Note: the PDK is modified. The flow below ran on IHP SG13G2 with a modified .lib file, in which the cells' delays, pin capacitances and power were randomly rescaled. The results are therefore not those of the original IHP SG13G2. The other PDK files (.lef, .gds, wire RC) are unchanged.

## src/rtl/st_audio_sample_packer.sv

```systemverilog
// Pairs strobed L/R 16-bit samples into {left,right} words, buffers them, presents an Avalon-ST source.
// Define PACKER_CHAN_CHECK_EN to check in_channel order and count sync errors.
module st_audio_sample_packer #(
    parameter int ADDR_W = 2,
    parameter int CNT_W  = 16
) (
    input  logic              clock,
    input  logic              reset,
    input  logic              clear,
    input  logic              in_valid,
    input  logic              in_channel,
    input  logic [15:0]       in_sample,
    output logic [31:0]       out_data,
    output logic              out_valid,
    input  logic              out_ready,
    output logic [ADDR_W:0]   level,
    output logic [CNT_W-1:0]  overflow_count,
    output logic [CNT_W-1:0]  sync_err_count
);
    localparam int DEPTH = 2 ** ADDR_W;
    localparam logic [ADDR_W:0] DEPTH_C = (ADDR_W + 1)'(DEPTH);

    typedef enum logic {WAIT_L = 1'b0, WAIT_R = 1'b1} state_t;

    state_t                       state_q, state_d;
    logic [15:0]                  left_q, left_d;
    logic [DEPTH-1:0][31:0]       mem_q, mem_d;
    logic [ADDR_W-1:0]            wr_q, wr_d, rd_q, rd_d;
    logic [ADDR_W:0]              cnt_q, cnt_d;
    logic [CNT_W-1:0]             ovf_q, ovf_d;
    logic [31:0]                  out_data_q, out_data_d;
    logic                         push, pop, push_ok, full, sync_inc;
    logic [31:0]                  word;

    // Pairing FSM; a clear cycle swallows any strobe.
    always_comb begin
        state_d  = state_q;
        left_d   = left_q;
        push     = 1'b0;
        sync_inc = 1'b0;
        word     = {left_q, in_sample};
        if (clear) begin
            state_d = WAIT_L;
            left_d  = '0;
        end else if (in_valid) begin
            case (state_q)
                WAIT_L: begin
`ifdef PACKER_CHAN_CHECK_EN
                    if (in_channel) begin
                        sync_inc = 1'b1;
                    end else begin
                        left_d  = in_sample;
                        state_d = WAIT_R;
                    end
`else
                    left_d  = in_sample;
                    state_d = WAIT_R;
`endif
                end
                default: begin
`ifdef PACKER_CHAN_CHECK_EN
                    if (!in_channel) begin
                        left_d   = in_sample;
                        sync_inc = 1'b1;
                    end else begin
                        push    = 1'b1;
                        state_d = WAIT_L;
                    end
`else
                    push    = 1'b1;
                    state_d = WAIT_L;
`endif
                end
            endcase
        end
    end

    // A full buffer still accepts a word when the head leaves in the same cycle.
    always_comb begin
        mem_d   = mem_q;
        wr_d    = wr_q;
        rd_d    = rd_q;
        cnt_d   = cnt_q;
        ovf_d   = ovf_q;
        full    = (cnt_q == DEPTH_C);
        pop     = (cnt_q != '0) && out_ready && !clear;
        push_ok = push && (!full || pop);
        if (clear) begin
            wr_d  = '0;
            rd_d  = '0;
            cnt_d = '0;
        end else begin
            if (push_ok) begin
                mem_d[wr_q] = word;
                wr_d        = wr_q + ADDR_W'(1);
            end else if (push && ovf_q != '1) begin
                ovf_d = ovf_q + CNT_W'(1);
            end
            if (pop) rd_d = rd_q + ADDR_W'(1);
            if (push_ok && !pop) cnt_d = cnt_q + (ADDR_W + 1)'(1);
            else if (!push_ok && pop) cnt_d = cnt_q - (ADDR_W + 1)'(1);
        end
        out_data_d = mem_d[rd_d];
    end

    always_ff @(posedge clock or posedge reset) begin
        if (reset) begin
            state_q    <= WAIT_L;
            left_q     <= '0;
            mem_q      <= '0;
            wr_q       <= '0;
            rd_q       <= '0;
            cnt_q      <= '0;
            ovf_q      <= '0;
            out_data_q <= '0;
        end else begin
            state_q    <= state_d;
            left_q     <= left_d;
            mem_q      <= mem_d;
            wr_q       <= wr_d;
            rd_q       <= rd_d;
            cnt_q      <= cnt_d;
            ovf_q      <= ovf_d;
            out_data_q <= out_data_d;
        end
    end

`ifdef PACKER_CHAN_CHECK_EN
    logic [CNT_W-1:0] sync_q, sync_d;

    always_comb begin
        sync_d = sync_q;
        if (sync_inc && sync_q != '1) sync_d = sync_q + CNT_W'(1);
    end

    always_ff @(posedge clock or posedge reset) begin
        if (reset) sync_q <= '0;
        else       sync_q <= sync_d;
    end

    assign sync_err_count = sync_q;
`else
    logic unused_chan;
    assign unused_chan    = &{1'b0, in_channel, sync_inc};
    assign sync_err_count = '0;
`endif

    assign out_data       = out_data_q;
    assign out_valid      = (cnt_q != '0);
    assign level          = cnt_q;
    assign overflow_count = ovf_q;
endmodule

```

## config.mk

```make
export PLATFORM = ihp-sg13g2
export DESIGN_NAME = st_audio_sample_packer
export DESIGN_NICKNAME = d
export VERILOG_FILES = /design/src/rtl/st_audio_sample_packer.sv
export SDC_FILE = /design/constraint.sdc
export NUM_CORES = 1
export LEC_CHECK = 0
export ABC_AREA = 1
export BUFFER_PORTS_ARGS = -buffer_cell sg13g2_buf_1
export CAP_MARGIN = 40
export CORE_MARGIN = 20
export CORE_UTILIZATION = 55
export CTS_CLUSTER_SIZE = 5
export DETAILED_ROUTE_END_ITERATION = 8
export LIB_FILES = /design/modified/sg13g2_stdcell_typ_1p20V_25C.lib
export PLACE_DENSITY_LB_ADDON = 0.12
export SLEW_MARGIN = 25
export SYNTH_ARGS = -nofsm -noshare
export SYNTH_HDL_FRONTEND = slang
export SYNTH_SLANG_ARGS = --single-unit
```

## constraint.sdc

```tcl
create_clock -name clock -period 10.5 [get_ports clock]
set_input_delay 0.525 -clock clock [delete_from_list [all_inputs] [get_ports clock]]
set_output_delay 0.525 -clock clock [all_outputs]
set_load 0.005 [all_outputs]
```

## ihp-sg13g2_excerpts/config.mk

```make
# Some lines of ihp-sg13g2/config.mk
# The design's config.mk overrides what is set with ?=.
export DONT_USE_CELLS += \
sg13g2_lgcp_1 \
sg13g2_sighold \
sg13g2_slgcp_1 \
sg13g2_dfrbp_2
export CORE_MARGIN ?= 17.5
export PLACE_DENSITY ?= 0.65
export MIN_ROUTING_LAYER    ?= Metal2
export MAX_ROUTING_LAYER    ?= Metal5
```

## ihp-sg13g2_excerpts/tech.lef

```lef
# Some lines of ihp-sg13g2/lef/sg13g2_tech.lef
LAYER Metal2
  TYPE ROUTING ;
  DIRECTION VERTICAL ;
  PITCH 0.48 ;
  WIDTH 0.20 ;
END Metal2
LAYER Metal3
  TYPE ROUTING ;
  DIRECTION HORIZONTAL ;
  PITCH 0.42 ;
  WIDTH 0.20 ;
END Metal3
LAYER Metal4
  TYPE ROUTING ;
  DIRECTION VERTICAL ;
  PITCH 0.48 ;
  WIDTH 0.20 ;
END Metal4
LAYER Metal5
  TYPE ROUTING ;
  DIRECTION HORIZONTAL ;
  PITCH 0.42 ;
  WIDTH 0.20 ;
END Metal5
# Some lines of ihp-sg13g2/lef/sg13g2_stdcell.lef
SITE CoreSite
  CLASS CORE ;
  SIZE 0.48 BY 3.78 ;
END CoreSite
```

## ihp-sg13g2_excerpts/setRC.tcl

```tcl
# Some lines of ihp-sg13g2/setRC.tcl
# Resistance in kohm and capacitance in pF, per um of wire. Final timing uses extracted values instead.
set_layer_rc -layer Metal2 -resistance 2.53519E-03 -capacitance 1.69121E-04
set_layer_rc -layer Metal3 -resistance 1.54329E-03 -capacitance 1.82832E-04
set_layer_rc -layer Metal4 -resistance 6.31424E-04 -capacitance 1.66454E-04
set_layer_rc -layer Metal5 -resistance 6.84051E-04 -capacitance 8.57431E-05
set_wire_rc -signal -resistance 2.07259E-03 -capacitance 1.73072E-04
set_wire_rc -clock -resistance 2.48603E-03 -capacitance 1.44812E-04
```

## ihp-sg13g2_excerpts/modified/cells.lib

```liberty
/* modified .lib: these are not the original PDK's values */
/* An excerpt, not the whole library; the values are the modified ones that the flow read. It holds,
   for a selection of cell families, the type with the most instances after synthesis (run 1). It
   also covers part of the worst setup path after synthesis (run 1). Delay tables are given for some
   arcs of that path, cut to the rows and columns near its slews and loads. Further tables are
   examples, with their first few index points only. Everything else is left out. */
/* /design/modified/sg13g2_stdcell_typ_1p20V_25C.lib (modified) */
library (sg13g2_stdcell_typ_1p20V_25C) {
  delay_model : table_lookup;
  capacitive_load_unit (1,pf);
  leakage_power_unit : "1pW";
  time_unit : "1ns";
  voltage_unit : "1V";
  input_threshold_pct_fall : 50;
  input_threshold_pct_rise : 50;
  nom_voltage : 1.2;
  output_threshold_pct_fall : 50;
  output_threshold_pct_rise : 50;
  slew_lower_threshold_pct_fall : 20;
  slew_lower_threshold_pct_rise : 20;
  slew_upper_threshold_pct_fall : 80;
  slew_upper_threshold_pct_rise : 80;
  power_lut_template (POWER_7x7ds1) {
    variable_1 : input_transition_time;
    variable_2 : total_output_net_capacitance;
  }
  lu_table_template (TIMING_DELAY_7x7ds1) {
    variable_1 : input_net_transition;
    variable_2 : total_output_net_capacitance;
  }
  power_lut_template (passive_POWER_7x1ds1) {
    variable_1 : input_transition_time;
  }
  cell (sg13g2_a21oi_1) {
    area : 9.072;
    cell_leakage_power : 50.3699;
    pin (Y) {
      direction : "output";
      function : "!((A1*A2)+B1)";
      timing () {
        related_pin : "A1";
        timing_sense : negative_unate;
        timing_type : combinational;
        cell_rise (TIMING_DELAY_7x7ds1) {
          index_1 ("0.0186, 0.0966, 0.174");
          index_2 ("0.001, 0.0234, 0.039");
          values ( \
            "0.091944, 0.350258, 0.526723", \
            "0.14239, 0.413878, 0.591173", \
            "0.170004, 0.467366, 0.646918" \
          );
        }
      }
    }
    pin (A1) {
      direction : "input";
      capacitance : 0.00379754;
    }
    pin (A2) {
      direction : "input";
      capacitance : 0.00384236;
    }
    pin (B1) {
      direction : "input";
      capacitance : 0.00362665;
    }
  }
  cell (sg13g2_and3_2) {
    area : 12.7008;
    cell_leakage_power : 100.901;
    pin (X) {
      direction : "output";
      function : "(A*B*C)";
      timing () {
        related_pin : "B";
        timing_sense : positive_unate;
        timing_type : combinational;
        cell_fall (TIMING_DELAY_7x7ds1) {
          index_1 ("0.0966, 0.174, 0.3294");
          index_2 ("0.001, 0.0468");
          values ( \
            "0.195269, 0.30577", \
            "0.242515, 0.356436", \
            "0.312989, 0.434054" \
          );
        }
      }
    }
    pin (A) {
      direction : "input";
      capacitance : 0.00337189;
    }
    pin (B) {
      direction : "input";
      capacitance : 0.00333163;
    }
    pin (C) {
      direction : "input";
      capacitance : 0.00333675;
    }
  }
  cell (sg13g2_buf_1) {
    area : 7.2576;
    cell_leakage_power : 60.6744;
    pin (X) {
      direction : "output";
      function : "A";
    }
    pin (A) {
      direction : "input";
      capacitance : 0.00239919;
    }
  }
  cell (sg13g2_buf_2) {
    area : 9.072;
    pin (X) {
      direction : "output";
      function : "A";
      timing () {
        related_pin : "A";
        timing_sense : positive_unate;
        timing_type : combinational;
        cell_rise (TIMING_DELAY_7x7ds1) {
          index_1 ("0.0186, 0.0966, 0.174");
          index_2 ("0.001, 0.0468, 0.078");
          values ( \
            "0.0958768, 0.215805, 0.290644", \
            "0.159899, 0.281676, 0.356432", \
            "0.201323, 0.325634, 0.400504" \
          );
        }
      }
    }
    pin (A) {
      direction : "input";
      capacitance : 0.00277642;
    }
  }
  cell (sg13g2_dfrbpq_1) {
    area : 48.9888;
    cell_leakage_power : 418.623;
    pin (Q) {
      direction : "output";
      function : "IQ";
      timing () {
        related_pin : "CLK";
        timing_sense : non_unate;
        timing_type : rising_edge;
        cell_rise (TIMING_DELAY_7x7ds1) {
          index_1 ("0.0186, 0.0966");
          index_2 ("0.001, 0.0234, 0.039");
          values ( \
            "0.211021, 0.299101, 0.357577", \
            "0.261742, 0.350598, 0.409231" \
          );
        }
      }
    }
    pin (CLK) {
      direction : "input";
      capacitance : 0.00384986;
      internal_power () {
        rise_power (passive_POWER_7x1ds1) {
          index_1 ("0.0186, 0.0966, 0.174");
          values ( \
            "0.0177853, 0.0171634, 0.0172059" \
          );
        }
      }
    }
    pin (D) {
      direction : "input";
      capacitance : 0.00197327;
    }
    pin (RESET_B) {
      direction : "input";
      capacitance : 0.00707046;
    }
    ff (IQ,IQN) {
      clear : "RESET_B'";
      clocked_on : "CLK";
      next_state : "D";
    }
  }
  cell (sg13g2_inv_1) {
    area : 5.4432;
    cell_leakage_power : 59.223;
    pin (Y) {
      direction : "output";
      function : "!(A)";
    }
    pin (A) {
      direction : "input";
      capacitance : 0.00361299;
    }
  }
  cell (sg13g2_inv_4) {
    area : 10.8864;
    pin (Y) {
      direction : "output";
      function : "!(A)";
      timing () {
        related_pin : "A";
        timing_sense : negative_unate;
        timing_type : combinational;
        cell_fall (TIMING_DELAY_7x7ds1) {
          index_1 ("0.0966, 0.174");
          index_2 ("0.001, 0.0936");
          values ( \
            "0.0559655, 0.205935", \
            "0.0698843, 0.265347" \
          );
        }
      }
    }
    pin (A) {
      direction : "input";
      capacitance : 0.0141386;
    }
  }
  cell (sg13g2_nand2_1) {
    area : 7.2576;
    cell_leakage_power : 62.5591;
    pin (Y) {
      direction : "output";
      function : "!(A*B)";
      timing () {
        related_pin : "A";
        timing_sense : negative_unate;
        timing_type : combinational;
        cell_rise (TIMING_DELAY_7x7ds1) {
          index_1 ("0.0186, 0.0966, 0.174");
          index_2 ("0.001, 0.0234, 0.039");
          values ( \
            "0.0393021, 0.150268, 0.225066", \
            "0.0756107, 0.224057, 0.301523", \
            "0.0937302, 0.282523, 0.369241" \
          );
        }
      }
      internal_power () {
        related_pin : "B";
        rise_power (POWER_7x7ds1) {
          index_1 ("0.0186, 0.0966, 0.174");
          index_2 ("0.001, 0.0234");
          values ( \
            "0.00230178, 0.00247588", \
            "0.00212177, 0.00231524", \
            "0.00225905, 0.00224248" \
          );
        }
      }
    }
    pin (A) {
      direction : "input";
      capacitance : 0.00308795;
    }
    pin (B) {
      direction : "input";
      capacitance : 0.00318659;
    }
  }
  cell (sg13g2_nor2_1) {
    area : 7.2576;
    cell_leakage_power : 76.2896;
    pin (Y) {
      direction : "output";
      function : "!(A+B)";
      timing () {
        related_pin : "B";
        timing_sense : negative_unate;
        timing_type : combinational;
        cell_fall (TIMING_DELAY_7x7ds1) {
          index_1 ("0.0186, 0.0966, 0.174, 0.3294");
          index_2 ("0.001, 0.0234");
          values ( \
            "0.032908, 0.110611", \
            "0.0647947, 0.179671", \
            "0.0818154, 0.231235", \
            "0.103304, 0.308338" \
          );
        }
      }
      internal_power () {
        related_pin : "B";
        rise_power (POWER_7x7ds1) {
          index_1 ("0.0186, 0.0966, 0.174");
          index_2 ("0.001, 0.0234, 0.039");
          values ( \
            "0.0027482, 0.00326222, 0.00326531", \
            "0.00264557, 0.00295059, 0.00299429", \
            "0.00283515, 0.00292338, 0.0029468" \
          );
        }
      }
    }
    pin (A) {
      direction : "input";
      capacitance : 0.0031319;
    }
    pin (B) {
      direction : "input";
      capacitance : 0.00300663;
    }
  }
  cell (sg13g2_nor3_1) {
    area : 9.072;
    pin (Y) {
      direction : "output";
      function : "!(A+B+C)";
      timing () {
        related_pin : "C";
        timing_sense : negative_unate;
        timing_type : combinational;
        cell_rise (TIMING_DELAY_7x7ds1) {
          index_1 ("0.0186, 0.0966");
          index_2 ("0.001, 0.0234");
          values ( \
            "0.082455, 0.383854", \
            "0.119892, 0.42798" \
          );
        }
      }
    }
    pin (A) {
      direction : "input";
      capacitance : 0.00310131;
    }
    pin (B) {
      direction : "input";
      capacitance : 0.00311293;
    }
    pin (C) {
      direction : "input";
      capacitance : 0.00298572;
    }
  }
  cell (sg13g2_o21ai_1) {
    area : 9.072;
    cell_leakage_power : 60.7872;
    pin (Y) {
      direction : "output";
      function : "!((A1+A2)*B1)";
      timing () {
        related_pin : "A1";
        timing_sense : negative_unate;
        timing_type : combinational;
        cell_rise (TIMING_DELAY_7x7ds1) {
          index_1 ("0.0186, 0.0966");
          index_2 ("0.001, 0.0234, 0.039");
          values ( \
            "0.106946, 0.357803, 0.529574", \
            "0.152557, 0.409651, 0.581875" \
          );
        }
      }
    }
    pin (A1) {
      direction : "input";
      capacitance : 0.00438302;
    }
    pin (A2) {
      direction : "input";
      capacitance : 0.00434278;
    }
    pin (B1) {
      direction : "input";
      capacitance : 0.00417252;
    }
  }
  cell (sg13g2_tielo) {
    area : 7.2576;
    cell_leakage_power : 34.7088;
    pin (L_LO) {
      direction : "output";
      function : "0";
    }
  }
  cell (sg13g2_xnor2_1) {
    area : 14.5152;
    cell_leakage_power : 101.279;
    pin (Y) {
      direction : "output";
      function : "!(A^B)";
      timing () {
        related_pin : "A";
        timing_sense : non_unate;
        timing_type : combinational;
        cell_rise (TIMING_DELAY_7x7ds1) {
          index_1 ("0.0186, 0.0966, 0.174");
          index_2 ("0.001, 0.0234, 0.039");
          values ( \
            "0.0712589, 0.244204, 0.362015", \
            "0.107339, 0.286344, 0.404631", \
            "0.129752, 0.322741, 0.44205" \
          );
        }
      }
    }
    pin (A) {
      direction : "input";
      capacitance : 0.00556557;
    }
    pin (B) {
      direction : "input";
      capacitance : 0.00503743;
    }
  }
}
```

Results with the modified .lib:
# Word-level counts from Yosys, hierarchy flattened
# Cells that the tools add are included.
[word_totals]
regBits = 200
inputBits = 22
[classes]
n_addsub = 5
order_cmp = 3
eq_ne = 3
n_mux = 23
bitwise = 2
n_reduce_logical = 18
[ops]
columns = ["operator", "count"]
rows = [
  ["$mux W128", 2],
  ["$bwmux W128", 1],
  ["$bmux W32 S2", 1],
  ["$demux W32 S2", 1],
  ["$mux W32", 2],
  ["$mux W16", 3],
  ["$add A16 B1 Y16 const B", 1],
  ["$ne A16 B16 Y1 const B", 1],
  ["$mux W3", 3],
  ["$mux W2", 4],
  ["$logic_and A1 B1 Y1", 7],
  ["$lt A2 B3 Y1 const B", 2],
  ["$mux W1", 6],
  ["$reduce_bool A3 Y1", 2],
  ["$add A2 B1 Y2 const B", 2],
  ["$logic_not A1 Y1", 4],
  ["$reduce_bool A2 Y1", 2],
  ["$add A3 B1 Y3 const B", 1],
  ["$eq A3 B3 Y1 const B", 1],
  ["$reduce_and A3 Y1", 1],
  ["$sub A3 B1 Y3 const B", 1],
  ["$ge A2 B1 Y1 const B", 1],
  ["$ne A2 B2 Y1 const B", 1],
  ["$not A1 Y1", 2],
  ["2 further kinds", 2],
]

# Logic depth before layout (Yosys ltp)
# Gate-level depths: netlist (run 1).
[logic_depth]
depth_word = 10
ltp_mapped = 15
ltp_nobuf = 13

# Worst setup path after synthesis (run 1)
# No wires, ideal clock.
[synth_timing]
kind = "input -> register"
startpoint = "input clear"
endpoint = "register out_data_q[12] (netlist: out_data[12])"
setup_ns = 0.181
t_arrival_ns = 2.728
t_required_ns = 10.319
setup_slack_ns = 7.592
stages = 15
path_buffers = 3
path_cell_list = "buf_4 > inv_1 > and3_2 > nor3_1 > nor2_1 > nand2_1 > buf_2 > inv_4 > buf_2 > nor2b_1 > nor2_1 > nor2_1 > nor2_1 > nand2_1 > nor2b_1"
[synth_between]
elab_chain_cells = 8
[synth_rtl]
columns = ["element", "line_no", "rtl"]
rows = [
  ["start: declaration", "9", "input logic clear,"],
  ["$logic_not A1 Y1", "86", "pop = (cnt_q != '0) && out_ready && !clear;"],
  ["$logic_and A1 B1 Y1", "86", ""],
  ["$logic_or A1 B1 Y1", "87", "push_ok = push && (!full || pop);"],
  ["$logic_and A1 B1 Y1", "87", ""],
  ["$mux W128", "93", "if (push_ok) begin"],
  ["$mux W128", "88", "if (clear) begin"],
  ["$bmux W32 S2 *", "103", "out_data_d = mem_d[rd_d];"],
  ["$mux W32 (not written as such) *", "103", ""],
  ["named net out_data_d[12]", "31", "logic [31:0] out_data_q, out_data_d;"],
  ["end signal: assignment", "124", "out_data_q <= out_data_d;"],
  ["end: declaration", "31", ""],
]
# Mark *: on every way through the listed nets, which the timed path passes. The rest lies on a longest branch. The select of a mux whose other input is x is not followed.
# A chain may end at the register's enable or synchronous reset.

# Worst setup path after layout (run 1)
[layout_timing]
startpoint = "register cnt_q[0] (netlist: level[0])"
endpoint = "register out_data_q[17] (netlist: out_data[17])"
[layout_between]
elab_chain_cells = 9
[layout_rtl]
columns = ["element", "line_no", "rtl"]
rows = [
  ["start: declaration", "29", "logic [ADDR_W:0] cnt_q, cnt_d;"],
  ["start signal: assignment", "122", "cnt_q <= cnt_d;"],
  ["$reduce_bool A3 Y1", "86", ""],
  ["$logic_and A1 B1 Y1 (2 in series)", "86", ""],
  ["$logic_or A1 B1 Y1", "87", ""],
  ["$logic_and A1 B1 Y1", "87", ""],
  ["$mux W128", "93", ""],
  ["$mux W128", "88", ""],
  ["$bmux W32 S2 *", "103", ""],
  ["$mux W32 (not written as such) *", "103", ""],
  ["named net out_data_d[17]", "31", ""],
]
# Marks and branches as above.

# Use of the excerpt's cells after synthesis (run 1)
[synth_cell_usage]
columns = ["cell", "count", "area_um2"]
rows = [
  ["nor2_1", 338, 2453.1],
  ["dfrbpq_1", 200, 9797.8],
  ["nand2_1", 129, 936.2],
  ["nor3_1", 104, 943.5],
  ["inv_1", 85, 462.7],
  ["o21ai_1", 50, 453.6],
  ["buf_1", 46, 333.8],
  ["buf_2", 19, 172.4],
  ["xnor2_1", 12, 174.2],
  ["a21oi_1", 3, 27.2],
  ["and3_2", 1, 12.7],
  ["inv_4", 1, 10.9],
  ["tielo", 1, 7.3],
  ["other types (13)", 129, 1317.3],
  ["total", 1118, 17102.5],
]

# Worst setup path after synthesis (run 1), arc by arc
# No wires, ideal clock.
[synth_launch]
kind = "input -> register"
input_arrival_ns = 0.5250
[synth_path_arcs]
columns = ["cell", "pins", "edge_in_out", "in_slew_ns", "fanout", "load_cap_pF", "cell_delay_ns", "out_arrival_ns"]
rows = [
  ["buf_4", "A->X", "rise->rise", 0.0000, 8, 0.0256, 0.1383, 0.6633],
  ["inv_1", "A->Y", "rise->fall", 0.0715, 6, 0.0186, 0.1541, 0.8174],
  ["and3_2", "B->X", "fall->fall", 0.1236, 5, 0.0154, 0.2469, 1.0643],
  ["nor3_1", "C->Y", "fall->rise", 0.0699, 4, 0.0144, 0.2904, 1.3547],
  ["nor2_1", "B->Y", "rise->fall", 0.3281, 3, 0.0090, 0.1763, 1.5311],
  ["nand2_1", "A->Y", "fall->rise", 0.1329, 1, 0.0028, 0.0977, 1.6288],
  ["buf_2", "A->X", "rise->rise", 0.0764, 6, 0.0290, 0.2175, 1.8463],
  ["inv_4", "A->Y", "rise->fall", 0.1210, 5, 0.0151, 0.0853, 1.9317],
  ["buf_2", "A->X", "fall->fall", 0.0597, 10, 0.0294, 0.2029, 2.1346],
  ["nor2b_1", "A->Y", "fall->rise", 0.0984, 1, 0.0031, 0.1081, 2.2427],
  ["nor2_1", "B->Y", "rise->fall", 0.0898, 2, 0.0065, 0.0893, 2.3320],
  ["nor2_1", "B->Y", "fall->rise", 0.0663, 1, 0.0031, 0.0937, 2.4257],
  ["nor2_1", "B->Y", "rise->fall", 0.0942, 1, 0.0030, 0.0742, 2.4999],
  ["nand2_1", "A->Y", "fall->rise", 0.0851, 1, 0.0024, 0.0790, 2.5789],
  ["nor2b_1", "B_N->Y", "rise->rise", 0.0688, 1, 0.0020, 0.1486, 2.7276],
]
[synth_path_end]
t_arrival_ns = 2.7276
t_required_ns = 10.3191
setup_slack_ns = 7.5916

Results with the modified .lib:
==> results of run 1 <==
[critical path: cells and delay by family, from the launching register on]
kind	cells	cell delay, ns
buf+inv	6	2.29
simple gates	9	1.66
flops	1	0.30
xor+xnor	1	0.15
[how the worst max path moves through the flow]
stage / to / cells after the start / slack, ns
after floorplan: left_q[0] / 1 / 1.05
after global placement: out_data[17] / 16 / 5.39
after detailed placement: out_data[17] / 16 / 5.35
after CTS: out_data[17] / 16 / 5.87
after global routing: out_data[20] / 16 / 5.44
final: out_data[17] / 16 / 5.93
[state kept, by name (all words and copies together), names as in the netlist]
signal,flops
overflow_count,16
wr_q,2
left_q,16
rd_q,2
mem_q,128
state_q,1
out_data,32
level,3
[final cells by class]
class | count | area share
inverters | 88 | 0.0251
flip-flops and latches | 200 | 0.503
multi-input cells | 756 | 0.317
repair buffers | 176 | 0.0656
tie cells | 16 | 0.00596
clock buffers | 57 | 0.0832
[layer usage]
layer | wire length [microns] | vias up | GRT usage
Metal5 | 0 | - | 0
Metal3 | 13900 | 45 | 0.144
Metal1 | - | 3928 | -
Metal2 | 16400 | 3264 | 0.222
Metal4 | 431 | 0 | 0.00131
[per-stage QoR]
step,std cells,area (sq um),power [W]
finish,1293,19500,0.00296
detailed placement,1236,17900,0.00212
floorplan,1133,17200,0.00210
global placement,1236,17900,0.00212
global route,1293,19500,0.00303
CTS,1293,19500,0.00297
[layout by cell type, fill, tap and decap left out, drive strengths merged]
cell	n
nand2	148
inv	88
tielo	16
xor2	3
buf	233
a21o	2
nand4	1
nor3	108
nand2b	2
and3	1
nor2b	69
nor2	341
nand3b	1
dfrbpq	200
xnor2	12
a21oi	3
o21ai	50
nand3	15
[cells by family (layout without fill, tap and decap cells)]
kind of cell           after synthesis  after routing
XOR/XNOR                            15             15
other                                1             16
AND/OR/NAND/NOR                    686            686
buffers and inverters              161            321
flip-flops                         200            200
AO/OA/AOI/OAI                       55             55
[power by group through the flow]
stage	registers, W	logic [W]	clock network (W)
3_5_place_dp	0.00191	0.000217	0
2_1_floorplan	0.00195	0.000148	0
4_1_cts	0.00188	0.000219	0.000872
3_3_place_gp	0.00191	0.000213	0
6_report	0.00188	0.000216	0.000867
5_1_grt	0.00188	0.000244	0.000907
==> metrics, run 1 <==
status=complete, but fails checks; failing checks=fanout limit; most used cell, CP=buf_1; initial antenna violation count=0; # setup viols final=0; area of the core=between 20000 and 30000 sq um; CP Launch Type=register; CP endpoint kind=register; hold path startpoint=clear; initial DRC count=286; CTS Buf Count=around 50; GRT Total Usage=0.0898; diode count=0; die width=between 200 and 250 microns; starting density of the core=0.571; worst skew pair latency=~0.74 ns; unrepaired setup endpoints after global routing=false; Worst path slowest cell=inv_1; combinational share of power=0.073; Worst R2R End=out_data[17]; Worst-Margin Slew=0.594 ns; Compound-Gate Fraction of Synth Area=0.0296; Post-Route Setup TNS=0 ns; P_leak=497 nW; Setup CP Type=register to register; worst vdd ir=about 1500 uV; root buf cell=buf_8; Top Ports=90; clock slew at reported path FFs=roughly 0.060 ns; area growth from synthesis to layout=13.9%; largest family of logic cells by synthesized area=simple AND/OR/NAND/NOR gates; WL/cell=between 20 and 25 microns; WHS=0.247 ns; Critical Path RT=roughly 11 ns; DRC Markers=0; via count=between 7000 and 8000; Syn Area/Cell=15.3 sq um; # rows=45; HPWL after DPL=about 23000 microns; crit path DAT=5.13 ns; Mapped Cells=roughly 1100; maxcap violations=0; Die Y=around 220 microns; num tapcells=0; Syn. warnings=1; area of the multi-input gates=6180 sq um; cell depth of the worst flop-to-flop path=16; final wirelength=between 30000 and 40000 microns; vias in the first global route=between 7000 and 8000; max-fanout violation count=1; slowest stage delay, CP=around 0.51 ns; DRT Pass-1 Iters=4; FILL cells=1486; Clock Tree Buf Depth=3; Final Hold Fails=0; area of the die=roughly 47000 sq um; NumNets Final=between 1000 and 1500; P per Cell Area=152 nW/um^2; switch share=0.136; clock skew=around 0.020 ns; mux cell area share after synthesis=0; Final Cycle Share=0.435; WHS Endpoint=wr_q[0]; CP Max Fanout=8; global-route wire length before repair=around 50000 microns; post-synthesis xor/xnor area fraction=0.0127; Sink Count=200; hold_buf cts=0; pre-CTS WS=between 5 and 6 ns; Hold Crit Class=input port to register; sequential standard cell area=between 9000 and 10000 sq um; worst r2r src=level[0]; gr ovfl total=0; internal cell power=around 0.0026 W; # Post-CTS Setup Buffers=0; Worst R2R Setup Slack=~5.9 ns; post-synth top area share=0.573; PostCTS Resize Cnt=0; most common cell in the netlist=nor2_1; drt via density=5.60; Sequential Power Share=0.634; fin util=0.650; final worst slack=between 5 and 6 ns; Post-Syn Area=17100 sq um; Yosys top cell by area=dfrbpq_1; worst setup path start=level[0]; fraction of layout cells with a size suffix above 1=0.0673; GP Congestion=0.512; TritonCTS clock tree=built; Hold Crit Depth=2; Seq/Total Area, Yosys=0.573; worst path cell trace=nor2_2 -> nand2_1 -> and3_2 -> nand2_1 -> xnor2_1 -> nand2_1 -> inv_1 -> buf_1 -> buf_1 -> buf_1 -> buf_1 -> buf_1 -> nor2_1 -> nor2_1 -> nand2_1 -> nor2b_1; Max Fclk=roughly 220 MHz; relative slew slack=0.763; Clk pwr share=0.293; max-slew violation count=0; H-tree level count=5; Top FF cell, synth=dfrbpq_1; Final ANT Viol Nets=0; Area contributors post-synth=dfrbpq_1 (57%), nor2_1 (14%), nor3_1 (5.5%); Simple-Gate Fraction of Synth Area=0.319; minimum clock period after layout=~4.6 ns; most frequent cells after synthesis=nor2_1 (338), dfrbpq_1 (200), nand2_1 (129); IO Port Bufs=72; synth unique cells=26; largest net degree at the start of global routing=17; net switching power=a little over 0.0004 W; register bit total from synthesis=200
No activity file was read; power rests on OpenSTA's default activity.
==> run 2: changes to the inputs <==
--- a/config.mk
+++ b/config.mk
@@ -5,11 +5,11 @@
 export SDC_FILE = /design/constraint.sdc
 export NUM_CORES = 1
 export LEC_CHECK = 0
-export ABC_AREA = 1
+export ABC_AREA = 0
 export BUFFER_PORTS_ARGS = -buffer_cell sg13g2_buf_1
 export CAP_MARGIN = 40
 export CORE_MARGIN = 20
-export CORE_UTILIZATION = 55
+export CORE_UTILIZATION = 52
 export CTS_CLUSTER_SIZE = 5
 export DETAILED_ROUTE_END_ITERATION = 8
 export LIB_FILES = /design/modified/sg13g2_stdcell_typ_1p20V_25C.lib
==> constraint.sdc (replaced) <==
create_clock -name clock -period 3.82 [get_ports clock]
set_input_delay 0.191 -clock clock [delete_from_list [all_inputs] [get_ports clock]]
set_output_delay 0.191 -clock clock [all_outputs]
set_load 0.005 [all_outputs]
Results with the modified .lib:
==> run 2 against run 1 <==
Against the previous run:
- utilization is 1.4 points lower
- largest power group unchanged
- critical path type unchanged
- cell area decreased by 7.2%
- combinational power up 66%
- sequential share of layout area grew 3.9 points
- fmax grew 41%
- area after synthesis shrank 11%
- worst hold slack worse by 0.22 ns
- critical path depth down 9
- first-iteration DRC count is 52% lower
- wire length shrank 16%
- the flow still finishes with violations (fanout limit)
- synthesized cell count shrank 49%
==> metrics, run 2 <==
most used cell, CP=buf_1; slowest stage delay, CP=between 0.4 and 0.5 ns; CP Launch Type=register; initial antenna violation count=0; global-route wire length before repair=between 40000 and 50000 microns; Hold Crit Depth=3; WL/cell=approximately 34 microns; Syn. warnings=1; Largest register FFs=128; P per Cell Area=roughly 420 nW/um^2; register bit total from synthesis=200; WHS Endpoint=left_q[11]; num tapcells=0; Area contributors post-synth=dfrbpq_1 (64%), mux2_1 (16%), mux4_1 (7.7%); GP Congestion=about 0.52; maxcap violations=0; Worst R2R End=out_data[4]; area of the die=approximately 45000 sq um; DRT Pass-1 Iters=4; Hold Crit Class=input port to register; minimum clock period after layout=approximately 3.2 ns; Worst-Margin Slew=around 0.85 ns; Yosys top cell by area=dfrbpq_1; Clock Tree Buf Depth=3; fraction of layout cells with a size suffix above 1=0.0984; drt via density=roughly 6.4; PostCTS Resize Cnt=0; CTS Buf Count=slightly below 50; Final Cycle Share=0.850; hold path startpoint=in_sample[11]; P_leak=roughly 490 nW; final wirelength=between 20000 and 30000 microns; max-slew violation count=0; Top FF cell, synth=dfrbpq_1; NumNets Final=about 780; crit path DAT=between 3 and 4 ns; Critical Path RT=4.37 ns; gr ovfl total=0; CP endpoint kind=register; IO Port Bufs=72; commonest non-fill, non-tap cell in the layout=dfrbpq_1; cell depth of the worst flop-to-flop path=7; Seq/Total Area, Yosys=0.642; Worst path slowest cell=buf_1; via count=~5000; area growth from synthesis to layout=18.4%; GRT Total Usage=0.0786; failing checks=fanout limit; unrepaired setup endpoints after global routing=false; FILL cells=between 1000 and 1500; Syn Area/Cell=approximately 27 sq um; most common cell in the netlist=dfrbpq_1; Post-Syn Area=approximately 15000 sq um; synth unique cells=30; most frequent cells in the layout=dfrbpq_1 (200), buf_1 (142), mux2_1 (137), buf_8 (38), nand2_1 (37); clock slew at reported path FFs=around 0.06 ns; die width=211 microns; most frequent cells after synthesis=dfrbpq_1 (200), mux2_1 (137), nand2_1 (37); Pwr Total=around 0.0076 W; status=complete, but fails checks; Setup CP Type=register to register; worst path cell trace=nand3b_1 -> a21oi_2 -> nand3_1 -> buf_1 -> buf_1 -> mux2_1 -> mux4_1; Final Hold Fails=0; CP Max Fanout=6; starting density of the core=0.537; Max Fclk=around 310 MHz; # rows=44; relative slew slack=0.661; initial DRC count=between 100 and 150; HPWL after DPL=roughly 19000 microns; TritonCTS clock tree=built; worst skew pair latency=0.73 ns; post-synth top area share=0.642; Sink Count=200; most flop-heavy register=mem_q; worst r2r src=state_q; worst vdd ir=~4700 uV; # setup viols final=0; Top Ports=90; largest net degree at the start of global routing=17; root buf cell=buf_8; Post-Route Setup TNS=0 ns; clock skew=~0.0098 ns; area of the core=roughly 28000 sq um; Final ANT Viol Nets=0; Die Y=211 microns; diode count=0; H-tree level count=5; Worst R2R Setup Slack=0.57 ns; max-fanout violation count=1; vias in the first global route=5592; Mapped Cells=about 570; DRC Markers=0
run 2: changes by cell type after synthesis, moves of 22 or more:
cell,previous run,this run
nor2_1,338,15
mux2_1,0,137
nor3_1,104,5
nand2_1,129,37
inv_1,85,10
nor2b_1,69,6
o21ai_1,50,5
mux4_1,0,31
a21oi_1,3,25
run 2: cells by family after synthesis:
group	after synthesis	share of synthesized area
AO/OA/AOI/OAI	35	0.0221
XOR/XNOR	13	0.0124
buffers and inverters	62	0.0326
flip-flops	200	0.642
multiplexers	168	0.240
other	1	0.000475
AND/OR/NAND/NOR	90	0.0506
run 2: layout make-up:
type | count | area [sq um] | area share
Clock buffer | 57 | 1620 | 0.0896
Inverter | 10 | 59.9 | 0.00331
Multi-Input combinational cell | 306 | 4970 | 0.275
Sequential cell | 200 | 9800 | 0.542
Tie cell | 16 | 116 | 0.00642
Timing Repair Buffer | 173 | 1520 | 0.0841
run 2: worst max path at each step:
stage,start,end,slack (ns),depth (start not counted)
finish,state_q,out_data[4],0.57,7
global route,state_q,out_data[4],0.22,7
CTS,state_q,out_data[24],0.55,6
detailed placement,in_valid,out_data[27],0.50,7
global placement,in_valid,out_data[27],0.50,7
floorplan,reset,left_q[0],1.12,1
run 2: metal layers:
| metal | GRT usage | vias up | routed length (microns) |
|---|---|---|---|
| Metal4 | 0 | 0 | 46 |
| Metal3 | 0.133 | 17 | 12100 |
| Metal2 | 0.186 | 2310 | 13600 |
| Metal5 | 0 | - | 0 |
| Metal1 | - | 2576 | - |
run 2: power breakdown:
group          internal, W  switching [W]
clock network      0.00164       0.000719
logic             0.000222       0.000137
registers          0.00488      0.0000398
total              0.00675       0.000896
run 2: worst max-delay path: cells and delay by family, from the launching register on:
family	cells	cell delay, ns
buffers and inverters	2	0.81
muxes	2	0.79
and+or+nand+nor	2	0.77
AOI/OAI and AO/OA	1	0.41
DFF	1	0.29
run 2: stage by stage:
| step | setup slack [ns] | cells | hold slack, ns | area, sq um | util |
|---|---|---|---|---|---|
| after floorplan | 1.12 | 584 | 0.384 | 15400 | - |
| after global placement | 0.497 | 687 | 0.389 | 16200 | 0.569 |
| after detailed placement | 0.499 | 687 | 0.404 | 16200 | 0.569 |
| after CTS | 0.546 | 762 | 0.0130 | 18100 | 0.636 |
| after global routing | 0.217 | 762 | 0.0274 | 18100 | 0.636 |
| final | 0.573 | 762 | 0.0258 | 18100 | 0.636 |
run 2: what timing repair did:
action,in CTS,in global routing
hold endpoints to repair,68,0
hold buffers,18,0
setup buffers,0,0
==> run 3: changes to the inputs <==
==> constraint.sdc (replaced) <==
create_clock -name clock -period 2.9 [get_ports clock]
set_input_delay 0.145 -clock clock [delete_from_list [all_inputs] [get_ports clock]]
set_output_delay 0.145 -clock clock [all_outputs]
set_load 0.005 [all_outputs]
Results with the modified .lib:
==> run 3 against run 2 <==
Against the previous run:
- the flow still finishes with violations (fanout limit)
- final cell count grew 3.1%
- via count grew 3.9%
- critical endpoint is now overflow_count[14]
- sequential power rose by 32%
==> metrics, run 3 (synthesis results as in run 2) <==
status=complete, but fails checks; failing checks=fanout limit; DRT Pass-1 Iters=4; diode count=0; largest net degree at the start of global routing=17; via count=approximately 5100; final wirelength=roughly 26000 microns; Setup CP Type=input port to register; CP Max Fanout=6; # setup viols final=0; Hold Crit Class=input port to register; crit path DAT=between 3 and 4 ns; worst vdd ir=4130 uV; worst path cell trace=dlygate4sd3_1 -> buf_1 -> nand3b_1 -> buf_1 -> or4_1 -> nor2b_2 -> and4_2 -> and3_1 -> mux2_1; NumNets Final=802; vias in the first global route=5737; clock slew at reported path FFs=0.05 ns; unrepaired setup endpoints after global routing=false; gr ovfl total=0; Top Ports=90; CP Launch Type=input port; minimum clock period after layout=approximately 2.8 ns; area of the die=44700 sq um; Post-Place Cells=between 600 and 700; root buf cell=buf_8; P per Cell Area=547 nW/um^2; WL/cell=~34 microns; initial antenna violation count=0; area growth from synthesis to layout=20.7%; P_leak=~480 nW; pre-CTS WS=0.0320 ns; non-filler cells, final=786; H-tree level count=5; Worst path slowest cell=dlygate4sd3_1; CTS Buf Count=around 50; drt via density=6.48; max-slew violation count=0; fin util=0.648; maxcap violations=0; initial DRC count=159; Sink Count=200; fraction of layout cells with a size suffix above 1=0.131; most frequent cells in the layout=dfrbpq_1 (199), buf_1 (142), mux2_1 (137), buf_8 (41), nand2_1 (37); GP Congestion=approximately 0.52; HPWL after DPL=19300 microns; Critical Path RT=3.46 ns; most used cell, CP=buf_1; FILL cells=1237; Largest register FFs=between 100 and 150; IO Port Bufs=72; family with the most delay on the worst path=simple AND/OR/NAND/NOR gates; num tapcells=0; starting density of the core=0.537; Final Cycle Share=0.956; slowest stage delay, CP=between 0.6 and 0.7 ns; TritonCTS clock tree=built; Post-Route Setup TNS=0 ns; Max Fclk=361 MHz; critical path buffer and inverter count=3; most flop-heavy register=mem_q; # rows=44; Final ANT Viol Nets=0; Metal4 wire len=roughly 490 microns; final worst slack=~0.13 ns; max-fanout violation count=1; GRT Total Usage=0.0797; Metal3 wire len=12200 microns; global-route wire length before repair=around 41000 microns; commonest non-fill, non-tap cell in the layout=dfrbpq_1; Clock Tree Buf Depth=3; clock skew=approximately 0.011 ns; DRC Markers=0; die width=about 210 microns; Final Hold Fails=0; wl on Metal2=13800 microns; Worst-Margin Slew=about 0.53 ns; relative slew slack=0.788; CP endpoint kind=register; worst skew pair latency=approximately 0.73 ns; Die Y=around 210 microns; area of the core=between 20000 and 30000 sq um
[run 3: through the flow]
| step | cell area (sq um) | hold slack, ns | power, W |
|---|---|---|---|
| floorplan | 15400 | 0.347 | 0.00692 |
| global placement | 16300 | 0.388 | 0.00704 |
| detailed placement | 16400 | 0.407 | 0.00705 |
| CTS | 18300 | 0.0945 | 0.0101 |
| global route | 18400 | 0.310 | 0.0103 |
| finish | 18400 | 0.273 | 0.0101 |
[run 3: what timing repair did]
item | CTS | global route
endpoints found under the hold margin | 80 | 0
hold buffers | 18 | 0
endpoints found under the setup margin | 0 | 34
gates resized for setup | 0 | 11
setup buffers | 0 | 14
[run 3: metal layers]
layer | share of wire | track usage | vias to the layer above
Metal5 | 0 | 0 | -
Metal4 | 0.019 | 0 | 0
Metal3 | 0.46 | 0.131 | 51
Metal2 | 0.52 | 0.195 | 2428
Metal1 | - | - | 2615
[run 3: power by group]
group	internal [W]	switching [W]
clock	0.00217	0.000959
sequential	0.00643	0.0000528
combinational	0.000296	0.000181
[run 3: worst paths after layout]
kind / startpoint / endpoint / slack [ns] / cells after the start
max: in_valid / overflow_count[14] / 0.13 / 9
min: out_ready / level[0] / 0.27 / 5
max reg2reg: state_q / overflow_count[14] / 0.14 / 7
min reg2reg: overflow_count[8] / overflow_count[8] / 0.43 / 1
max in group asynchronous: reset / mem_q[40] / 0.64 / 7
min in group asynchronous: reset / left_q[4] / 0.53 / 3
[run 3: final cells by class]
class	instances	area, sq um	share of cell area
Timing Repair Buffer	197	1850	0.100
Clock buffer	57	1620	0.0879
Multi-Input combinational cell	306	4980	0.270
Sequential cell	200	9800	0.532
Tie cell	16	116	0.00630
Inverter	10	59.9	0.00325
[run 3: worst min-delay path, cell delays in order]
cell     delay (ns)
buf_1          0.18
inv_1          0.24
xnor2_1        0.15
a21oi_1        0.17
nor2_1         0.07
